[src/rtl/uart_rx_pkg.sv]
// uart_rx_pkg: shared constants, state encoding and frame timing for the 16x oversampling UART receiver.
package uart_rx_pkg;
    localparam int OVERSAMPLE = 16;
    localparam int SAMPLE_MID = 8;
    typedef enum logic [2:0] {IDLE, START, DATA, STOP, BREAK} uart_rx_state_t;
    // Tick index at which the stop bit is sampled (mid-bit after start + data bits).
    function automatic int stop_tick(input int data_bits);
        return SAMPLE_MID + OVERSAMPLE * (data_bits + 1);
    endfunction
endpackage

[src/rtl/uart_rx_fifo.sv]
// uart_rx_fifo: synchronous FIFO; a push while full is accepted only when a pop frees a slot in the same cycle.
module uart_rx_fifo #(
    parameter int WIDTH = 8,
    parameter int DEPTH = 4
) (
    input  logic             clk,
    input  logic             rstn,
    input  logic             push,
    input  logic             pop,
    input  logic [WIDTH-1:0] din,
    output logic [WIDTH-1:0] dout,
    output logic             full,
    output logic             empty
);
    localparam int AW = $clog2(DEPTH);
    logic [WIDTH-1:0] mem [DEPTH];
    logic [AW:0] wr_ptr, rd_ptr;
    logic do_push, do_pop;
    assign empty   = wr_ptr == rd_ptr;
    assign full    = (wr_ptr ^ rd_ptr) == {1'b1, {AW{1'b0}}};
    assign do_pop  = pop && !empty;
    assign do_push = push && (!full || do_pop);
    assign dout    = mem[rd_ptr[AW-1:0]];
    // Storage is reset so the head output reads zero while in reset.
    always_ff @(posedge clk or negedge rstn) begin
        if (!rstn) begin
            wr_ptr <= '0;
            rd_ptr <= '0;
            mem    <= '{default: '0};
        end else begin
            if (do_push) begin
                mem[wr_ptr[AW-1:0]] <= din;
                wr_ptr <= wr_ptr + 1'b1;
            end
            if (do_pop) rd_ptr <= rd_ptr + 1'b1;
        end
    end
endmodule

[src/rtl/uart_rx_os16.sv]
// uart_rx_os16: 8N1 UART receiver with 16x oversampling, mid-bit sampling and a small receive FIFO.
module uart_rx_os16 import uart_rx_pkg::*; #(
    parameter int CLK_DIV    = 163,
    parameter int DATA_BITS  = 8,
    parameter int FIFO_DEPTH = 4
) (
    input  logic                 clk,
    input  logic                 rstn,
    input  logic                 rx_i,
    output logic [DATA_BITS-1:0] data_o,
    output logic                 valid_o,
    input  logic                 ready_i,
    output logic                 frame_err_o,
    output logic                 overrun_o,
    output logic                 busy_o
);
    localparam int CW = $clog2(CLK_DIV);
    localparam int BW = $clog2(DATA_BITS + 1);
    localparam logic [7:0] STOP_IDX = 8'(stop_tick(DATA_BITS));
    uart_rx_state_t state, state_nx;
    logic sync1, rx_s;
    logic [CW-1:0] div_cnt;
    logic [7:0] samp_cnt, idx;
    logic [BW-1:0] bit_cnt;
    logic [DATA_BITS-1:0] shreg;
    logic tick, shift, push, ferr, full, empty, pop;
    assign tick    = div_cnt == CW'(CLK_DIV - 1);
    assign idx     = samp_cnt + 8'd1;
    assign valid_o = !empty;
    assign pop     = valid_o && ready_i;
    assign busy_o  = state != IDLE;
    always_ff @(posedge clk or negedge rstn) begin
        if (!rstn) {sync1, rx_s} <= 2'b11;
        else       {sync1, rx_s} <= {rx_i, sync1};
    end
    always_ff @(posedge clk or negedge rstn) begin
        if (!rstn) state <= IDLE;
        else       state <= state_nx;
    end
    always_comb begin
        state_nx = state;
        shift    = 1'b0;
        push     = 1'b0;
        ferr     = 1'b0;
        case (state)
            IDLE:  if (!rx_s) state_nx = START;
            START: if (tick && idx == 8'(SAMPLE_MID)) state_nx = rx_s ? IDLE : DATA;
            DATA:  if (tick && idx[3:0] == 4'(SAMPLE_MID)) begin
                       shift = 1'b1;
                       if (bit_cnt == BW'(DATA_BITS - 1)) state_nx = STOP;
                   end
            STOP:  if (tick && idx == STOP_IDX) begin
                       push     = rx_s;
                       ferr     = !rx_s;
                       state_nx = rx_s ? IDLE : BREAK;
                   end
            BREAK: if (rx_s) state_nx = IDLE;
            default: state_nx = IDLE;
        endcase
    end
    // Timing counters are held at zero in IDLE, which also clears them on the start edge.
    always_ff @(posedge clk or negedge rstn) begin
        if (!rstn) begin
            div_cnt     <= '0;
            samp_cnt    <= '0;
            bit_cnt     <= '0;
            shreg       <= '0;
            frame_err_o <= 1'b0;
            overrun_o   <= 1'b0;
        end else begin
            div_cnt     <= (state == IDLE || tick) ? '0 : div_cnt + 1'b1;
            samp_cnt    <= state == IDLE ? '0 : samp_cnt + 8'(tick);
            bit_cnt     <= state != DATA ? '0 : bit_cnt + BW'(shift);
            shreg       <= shift ? {rx_s, shreg[DATA_BITS-1:1]} : shreg;
            frame_err_o <= ferr;
            overrun_o   <= push && full && !pop;
        end
    end
    uart_rx_fifo #(.WIDTH(DATA_BITS), .DEPTH(FIFO_DEPTH)) u_fifo (
        .clk   (clk),
        .rstn  (rstn),
        .push  (push),
        .pop   (pop),
        .din   (shreg),
        .dout  (data_o),
        .full  (full),
        .empty (empty)
    );
endmodule

[config.mk]
export PLATFORM = ihp-sg13g2
export DESIGN_NAME = uart_rx_os16
export DESIGN_NICKNAME = d
export VERILOG_FILES = /design/src/rtl/uart_rx_pkg.sv /design/src/rtl/uart_rx_fifo.sv /design/src/rtl/uart_rx_os16.sv
export SDC_FILE = /design/constraint.sdc
export NUM_CORES = 1
export LEC_CHECK = 0
export BUFFER_PORTS_ARGS = -buffer_cell sg13g2_buf_2
export CORE_UTILIZATION = 61
export CTS_BUF_LIST = sg13g2_buf_4 sg13g2_buf_8
export CTS_CLUSTER_SIZE = 8
export DETAILED_ROUTE_END_ITERATION = 12
export PLACE_DENSITY_LB_ADDON = 0.1
export SETUP_SLACK_MARGIN = 0.05
export SYNTH_ARGS = -nofsm -noshare
export SYNTH_HDL_FRONTEND = slang
export SYNTH_SLANG_ARGS = --single-unit
[constraint.sdc]
create_clock -name clk -period 1.7 [get_ports clk]
set_input_delay 0.34 -clock clk [delete_from_list [all_inputs] [get_ports clk]]
set_output_delay 0.34 -clock clk [all_outputs]
set_load 0.005 [all_outputs]
### Yosys cells after proc, flatten, opt, wreduce, memory -nomap -nowiden

Cells that the tools add are included.
Widths: inputs -> output; s select.

* register bits: 73
* output and inout bits: 12
* word-level logic and storage cells: 87

* add/subtract/negate cells: 6
* order comparisons: 3
* eq/ne operators: 18
* muxes and demuxes: 24
* bitwise operators: 3
* reductions and logical operators: 18

Operators with widths (count)
* $mux 8: 5
* $bwmux 32: 1
* $mux 3: 7
* $add 8x1->8 const B: 2
* $bmux 8 s2: 1
* $demux 8 s2: 1
* $eq 8x8->1 const B: 2
* $pmux 3 s5: 1
* $ne 2x2->1 const B: 6
* $logic_and 1x1->1: 9
* $add 8x1->8: 1
* $eq 8x4->1 const B: 1
* $add 3x1->3 const B: 2
* $eq 3x2->1 const B: 2
* $eq 3x3->1 const B: 2
* $ge 3x3->1 const B: 2
* $mux 1: 6
* $not 2->3: 2
* $reduce_and 6->1: 1
* $add 4x1->4: 1
* $eq 4x3->1 const B: 1
* $eq 4x4->1 const B: 1
* $logic_not 1->1: 4
* $mux 4: 1
* 9 further kinds: 10

### Depth between registers and ports, before layout

Gate-level depths: netlist of run 1.

* depth in word-level cells: 7
* gate-level depth with buffers: 7
* depth with buffers taken out: 4

### Modules after synthesis

From an unflattened synthesis of run 1, not the netlist that was laid out.

* cells, all modules: 272
* area, all modules: 6170.8 um^2

Modules (own cells, without submodules)
* uart_rx_fifo: instances 1, cells an instance 111, area an instance 3120.8 um^2, seq. area each 1861.6 um^2
* uart_rx_os16: instances 1, cells an instance 161, area an instance 3050.0 um^2, seq. area each 1714.6 um^2

### Worst setup path after synthesis of run 1

Ideal clock, no wire load.

* path kind: register -> register
* start point: register div_cnt[0]
* end point: register u_fifo.mem[10] in the netlist's numbering
* setup time: 0.122 ns
* arrival time: 1.325 ns
* data required time: 1.578 ns
* setup slack: 0.253 ns
* cell stages (with the launch flop): 6
* period minus slack after synthesis: 1.447 ns
* cells stage by stage: dfrbpq_1 > nor4_2 > nand4_1 > buf_4 > nor4_2 > mux2_1

* word-level cells in the longest chain between the ends: 5

Ends and longest elaborated chain
* start: declaration: line uart_rx_os16.sv:22 `logic [CW-1:0] div_cnt;`
* start signal: assignment: line uart_rx_os16.sv:71 `div_cnt <= (state == IDLE || tick) ? '0 : div_cnt + 1'b1;`
* $eq 8x8->1: line uart_rx_os16.sv:27 `assign tick = div_cnt == CW'(CLK_DIV - 1);`
* $logic_and 1x1->1: line uart_rx_os16.sv:52 `STOP: if (tick && idx == STOP_IDX) begin`
* $mux 1: line uart_rx_os16.sv:52
* $mux 1: line uart_rx_os16.sv:45 `case (state)`
* $logic_and 1x1->1: line uart_rx_fifo.sv:22 `assign do_push = push && (!full || do_pop);`
* end signal: indexed assignment: line uart_rx_fifo.sv:32 `mem[wr_ptr[AW-1:0]] <= din;`
* end: declaration: line uart_rx_fifo.sv:16 `logic [WIDTH-1:0] mem [DEPTH];`

Every way passes these cells.
A chain may end at the register's enable or synchronous reset.

### Final worst setup path of run 1

* start point: register u_fifo.rd_ptr[0]
* end point: output port data_o[6]

* word-level cells in the longest chain between the ends: 4

Ends and longest elaborated chain
* start: declaration: line uart_rx_fifo.sv:17 `logic [AW:0] wr_ptr, rd_ptr;`
* start signal: assignment: line uart_rx_fifo.sv:35 `if (do_pop) rd_ptr <= rd_ptr + 1'b1;`
* $not 2->3 (not written as such): line uart_rx_fifo.sv:23 `assign dout = mem[rd_ptr[AW-1:0]];`
* $bmux 8 s2: line uart_rx_fifo.sv:23
* $mux 8 (not written as such) (2 in series): line uart_rx_fifo.sv:23
* end: declaration: line uart_rx_os16.sv:10 `output logic [DATA_BITS-1:0] data_o,`

Every way passes these cells. The select of a mux whose other input is x is not followed.

==> results of run 1 <==
==> cell usage in the layout (no fill, tap or decap), drive strengths merged, types with 2 or more instances in the layout <==
| master | netlist | routed |
|---|---|---|
| dfrbpq | 73 | 73 |
| buf | 9 | 66 |
| mux2 | 42 | 42 |
| nor2 | 17 | 17 |
| inv | 6 | 13 |
| nand2 | 12 | 12 |
| o21ai | 10 | 10 |
| xor2 | 10 | 10 |
| or3 | 9 | 9 |
| a21oi | 9 | 9 |
| nand3 | 8 | 8 |
| xnor2 | 8 | 8 |
| mux4 | 8 | 8 |
| nand4 | 7 | 7 |
| nor2b | 6 | 6 |
| nor4 | 6 | 6 |
| nor3 | 5 | 5 |
| and2 | 4 | 4 |
| nand3b | 3 | 3 |
| and4 | 2 | 2 |
| or4 | 2 | 2 |
==> report_power, final <==
part	switching [uW]	internal (uW)	total, uW
combinational	179	306	485
clock	451	720	1170
sequential	77.5	2470	2550
total	707	3500	4200
==> sequential cells by signal (all words and copies together) (netlist names) <==
signal and flops:
u_fifo.rd_ptr 3, bit_cnt 4, frame_err_o 1, sync1 1
samp_cnt 8, overrun_o 1, u_fifo.mem 32, div_cnt 8
state 3, u_fifo.wr_ptr 3, shreg 8, rx_s 1
==> cells by family after synthesis <==
logic type / after synthesis / synth area share
AOI/OAI and AO/OA: 21 / 0.03291
xor gates and xnor gates: 18 / 0.04309
DFF: 73 / 0.5898
and+or+nand+nor: 84 / 0.1406
muxes: 50 / 0.1759
buffers and inverters: 15 / 0.01765
==> final cells by class <==
| type | instances | area, um2 | share of cell area |
|---|---|---|---|
| repair buffers | 49 | 406.4 | 0.05954 |
| flip-flops and latches | 73 | 3576 | 0.5239 |
| clock buffers | 17 | 391.9 | 0.05742 |
| clock inverters | 7 | 38.10 | 0.005582 |
| multi-input cells | 173 | 2380 | 0.3488 |
| inverters | 6 | 32.66 | 0.004785 |
==> final timing paths <==
kind,slack (ns),startpoint,cells after the start,end
max in group asynchronous,0.92,rstn,3,u_fifo.mem[10]$_DFFE_PN0P_
worst max-delay path,0.17,u_fifo.rd_ptr[0]$_DFFE_PN0P_,3,data_o[6]
worst min-delay path,0.12,rx_i,2,sync1$_DFF_PN1_
min in group asynchronous,0.26,rstn,1,samp_cnt[3]$_DFF_PN0_
worst min register to register,0.19,sync1$_DFF_PN1_,0,rx_s$_DFF_PN1_
worst max register to register,0.17,div_cnt[0]$_DFF_PN0_,7,state[0]$_DFFE_PN0P_
==> through the flow <==
stage | cell area, um2 | hold WS [ns] | setup slack (ns) | total power, uW
floorplan | 6064 | 0.1836 | 0.2534 | 2953
global placement | 6390 | 0.1841 | 0.1932 | 3054
detailed placement | 6390 | 0.1842 | 0.1290 | 3061
CTS | 6820 | 0.1098 | 0.1194 | 4233
global route | 6826 | 0.09595 | 0.03082 | 4352
finish | 6826 | 0.1240 | 0.1688 | 4203
==> routing by layer <==
layer   vias to the layer above  wire (um)  GRT usage
Metal2                      890       4752     0.1798
Metal3                       13       3427     0.1055
Metal4                        0        105   0.001303
Metal5                        -          0          0
Metal1                     1136          -          -
==> impl_metrics.csv, run 1 <==
group,metric,value,unit
power_and_ir_drop,pwr_density_cell,615.7,nW/um2
grt,gr-total-overflow,0,
finish,final_core_util,0.6990,
worst_setup_path,critPathArrivalTime,1.19,ns
sta,rsz0062_at_grt,"yes",
drt,drt_wl_total,8285,um
sta,tns,0,ns
finish,layout.nets,324,
drt,vias_per_cell,6.274,
hold_path,hold_class,"in -> reg",
placement,numPortBuffers,15,
sta,drv_slew,0,
floorplan,die_x,134.7,um
drt,drtPass1Iterations,4,
worst_setup_path,critical_path.cell_chain,"buf_1, mux4_1, buf_2",
synthesis,avgSynthCellArea,23.23,um2
drt,detail_route.wl_per_cell,25.49,um
clock_network,post-cts-setup-buffer-count,0,
drt,drc,0,
floorplan,dieArea,18140,um2
grt,grt_pass1_wl,13940,um
sta,finClkSkew,0.003929,ns
synthesis,synth-seq-area-share,0.5898,
worst_setup_path,crit_family,"buffers and inverters",
power_and_ir_drop,power_leakage,0.2292,uW
floorplan,tap_cells,0,
synthesis,syn_inst,261,
synthesis,synth_flop_cell,"dfrbpq_1",
clock_network,clock_latency,0.33,ns
sta,finalCritPeriodShare,0.9007,
placement,hpwl,5836,um
synthesis,ys_warn_count,1,
worst_setup_path,crit_type,"reg -> out",
drt,vias,2039,
floorplan,fp.coreArea,9765,um2
clock_network,htreeDepth,4,
synthesis,synth.area.top_cells,"dfrbpq_1, mux2_1, mux4_1, xor2_1, nor2_1",
finish,area_growth,12.57,%
synthesis,synth_most_common_cell,"dfrbpq_1",
clock_network,cts_buffer_depth,2,
finish,drive_gt1_frac,0.1292,
worst_setup_path,endpoint_kind,"output pin",
floorplan,rows,26,
clock_network,cts_root_buf,"buf_4",
finish,diodes,0,
placement,place_inst,301,
worst_setup_path,cp_slowest_cell,"mux4_1",
floorplan,start_util,0.6210,
finish,finalNonFillerCells,325,
floorplan,io_pins,16,
sta,drv_fanout,1,
status,status,"finished with violations",
sta,fmax,653.1,MHz
sta,finalHoldViolations,0,
grt,grt_util_all_layers,0.06943,
worst_setup_path,slowest_delay,0.31,ns
worst_setup_path,path_max_fanout,7,
worst_setup_path,crit_path_start_kind,"register",
grt,grt_pass1_vias,2246,
clock_network,postCtsHoldBufs,0,
clock_network,numCtsBuffers,17,
sta,tightest_slew,0.3157,ns
floorplan,dieHeight,134.7,um
clock_network,clock_sinks,73,
clock_network,ctsResizeCount,0,
placement,gp_congestion,0.4520,
clock_network,cts_tree,"done",
sta,max_slew_margin,0.8741,
synthesis,yosysTopAreaCellShare,0.5898,
power_and_ir_drop,irDropWorstVdd,3.539,mV
synthesis,synth.distinct_cells,30,
finish,fillers,413,
drt,dr.first_iter.drc_count,154,
synthesis,synth_commonest_cells,"dfrbpq_1, mux2_1, nor2_1",
synthesis,ys_ff_latch,73,
clock_network,clk_pin_slew,0.03,ns
sta,setup_violations,0,
synthesis,synth_area_leader_cell,"dfrbpq_1",
status,violations,"max-fanout violations",
drt,ant_nets,0,
run,max_cap_violations,0,
sta,fin_crit,1.531,ns
synthesis,synth.cell_area,6064,um2
worst_setup_path,path_buf_inv,2,
worst_setup_path,cp.required,1.36,ns
grt,antenna_found_initial,0,
grt,grt_max_degree,17,
synthesis,synth_nets,265,
Power figures use the tool's default switching activity.
==> run 2: changes to the inputs <==
--- a/config.mk
+++ b/config.mk
@@ -6,8 +6,7 @@
 export NUM_CORES = 1
 export LEC_CHECK = 0
 export BUFFER_PORTS_ARGS = -buffer_cell sg13g2_buf_2
-export CORE_UTILIZATION = 61
-export CTS_BUF_LIST = sg13g2_buf_4 sg13g2_buf_8
+export CORE_UTILIZATION = 60
 export CTS_CLUSTER_SIZE = 8
 export DETAILED_ROUTE_END_ITERATION = 12
 export PLACE_DENSITY_LB_ADDON = 0.1
==> impl_metrics.csv, run 2 (synthesis results as in run 1) <==
group,metric,value,unit
grt,grt_pass1_wl,13740,um
finish,largest_reg_flops,32,
floorplan,rows,26,
finish,area_growth,11.73,%
sta,rsz0062_at_grt,"yes",
clock_network,cts_root_buf,"buf_4",
finish,largest-register,"u_fifo.mem",
sta,tightest_slew,0.3447,ns
sta,max_slew_margin,0.8625,
clock_network,cts_tree,"done",
drt,vias,2082,
finish,fin_area,6775,um2
drt,top_layer,"Metal4",
grt,grt_util_all_layers,0.06829,
floorplan,start_util,0.6180,
sta,fmax,639.9,MHz
sta,setup_violations,0,
placement,placed_cell_area,6345,um2
grt,antenna_found_initial,0,
power_and_ir_drop,power_leakage,0.2318,uW
drt,wl_metal2,4616,um
drt,vias_per_cell,6.527,
placement,gp_congestion,0.4520,
finish,layout.nets,318,
finish,mostFrequentLayoutCell,"dfrbpq_1",
run,max_cap_violations,0,
floorplan,dieArea,18370,um2
finish,diodes,0,
floorplan,die_x,135.5,um
clock_network,ctsResizeCount,0,
clock_network,clock_sinks,73,
floorplan,fp.coreArea,9812,um2
sta,drv_slew,0,
sta,finalHoldViolations,0,
clock_network,numCtsBuffers,17,
worst_setup_path,endpoint_kind,"output pin",
sta,tns,0,ns
sta,timing.hold.ws,0.1172,ns
worst_setup_path,path_max_fanout,7,
drt,drc,0,
status,violations,"max-fanout violations",
drt,drt_wl_total,8290,um
placement,hpwl,5856,um
drt,dr_wl_metal4,176,um
grt,gr-total-overflow,0,
power_and_ir_drop,irDropWorstVdd,6.124,mV
drt,drtPass1Iterations,4,
floorplan,dieHeight,135.5,um
worst_setup_path,cp.required,1.36,ns
hold_path,hold_class,"in -> reg",
grt,grt_pass1_vias,2216,
clock_network,htreeDepth,4,
clock_network,post-cts-setup-buffer-count,0,
status,status,"finished with violations",
clock_network,cts_buffer_depth,2,
drt,dr.first_iter.drc_count,118,
worst_setup_path,crit_type,"reg -> out",
worst_setup_path,crit_path_start_kind,"register",
floorplan,io_pins,16,
drt,route.metal3.wl,3497,um
finish,final_cell_mix,"dfrbpq_1, mux2_1, buf_1",
power_and_ir_drop,pwr_density_cell,620.4,nW/um2
sta,finalCritPeriodShare,0.9193,
worst_setup_path,critPathArrivalTime,1.22,ns
finish,drive_gt1_frac,0.1348,
grt,grt_max_degree,17,
placement,numPortBuffers,15,
sta,finClkSkew,0.005104,ns
drt,detail_route.wl_per_cell,25.99,um
clock_network,clk_pin_slew,0.03,ns
floorplan,tap_cells,0,
sta,fin_crit,1.563,ns
sta,drv_fanout,1,
drt,ant_nets,0,
clock_network,clock_latency,0.33,ns
## run 2: path summary, 6_finish.rpt
path                                               from  depth (start not counted)  slack (ns)                    endpoint
max reg2reg                        div_cnt[0]$_DFF_PN0_                          7        0.19        bit_cnt[0]$_DFF_PN0_
max                        u_fifo.rd_ptr[0]$_DFFE_PN0P_                          3        0.14                   data_o[5]
min in group asynchronous                          rstn                          1        0.23       samp_cnt[6]$_DFF_PN0_
min                                                rx_i                          2        0.12             sync1$_DFF_PN1_
min reg2reg                             sync1$_DFF_PN1_                          0        0.19              rx_s$_DFF_PN1_
max in group asynchronous                          rstn                          3        1.01  u_fifo.mem[13]$_DFFE_PN0P_
## run 2: cell type report
| type | instances | area (um2) |
|---|---|---|
| Clock buffer | 17 | 391.9 |
| Multi-Input combinational cell | 173 | 2380 |
| Sequential cell | 73 | 3576 |
| Inverter | 6 | 32.66 |
| Fill cell | 433 | 3037 |
| Timing Repair Buffer | 43 | 355.6 |
| Clock inverter | 7 | 38.10 |
## run 2: timing repair
| action | CTS | global route |
|---|---|---|
| setup endpoints to repair | 0 | 9 |
| hold endpoints to repair | 0 | 0 |
| hold buffers | 0 | 0 |
## run 2: stage by stage
stage               instances  setup slack (ns)  total power [uW]  utilization
finish                    319            0.1373              4203       0.6905
detailed placement        295            0.1846              3052       0.6466
floorplan                 261            0.2534              2953            -
global placement          295            0.1933              3046       0.6466
global route              319           0.03424              4347       0.6905
CTS                       319            0.1179              4227       0.6905
## run 2: worst max-delay path, stage by stage (launching register included)
cell and delay (ns):
dfrbpq_1 0.27, buf_2 0.25, mux4_1 0.28, buf_2 0.08
## run 2: power by group
part           internal, uW  switching, uW
Sequential             2470           95.3
Combinational           303            164
Clock                   720            450
## run 2: layer usage
metal,vias up,global-route usage
Metal2,940,0.1797
Metal4,0,0
Metal1,1116,-
Metal3,26,0.1024
Metal5,-,0
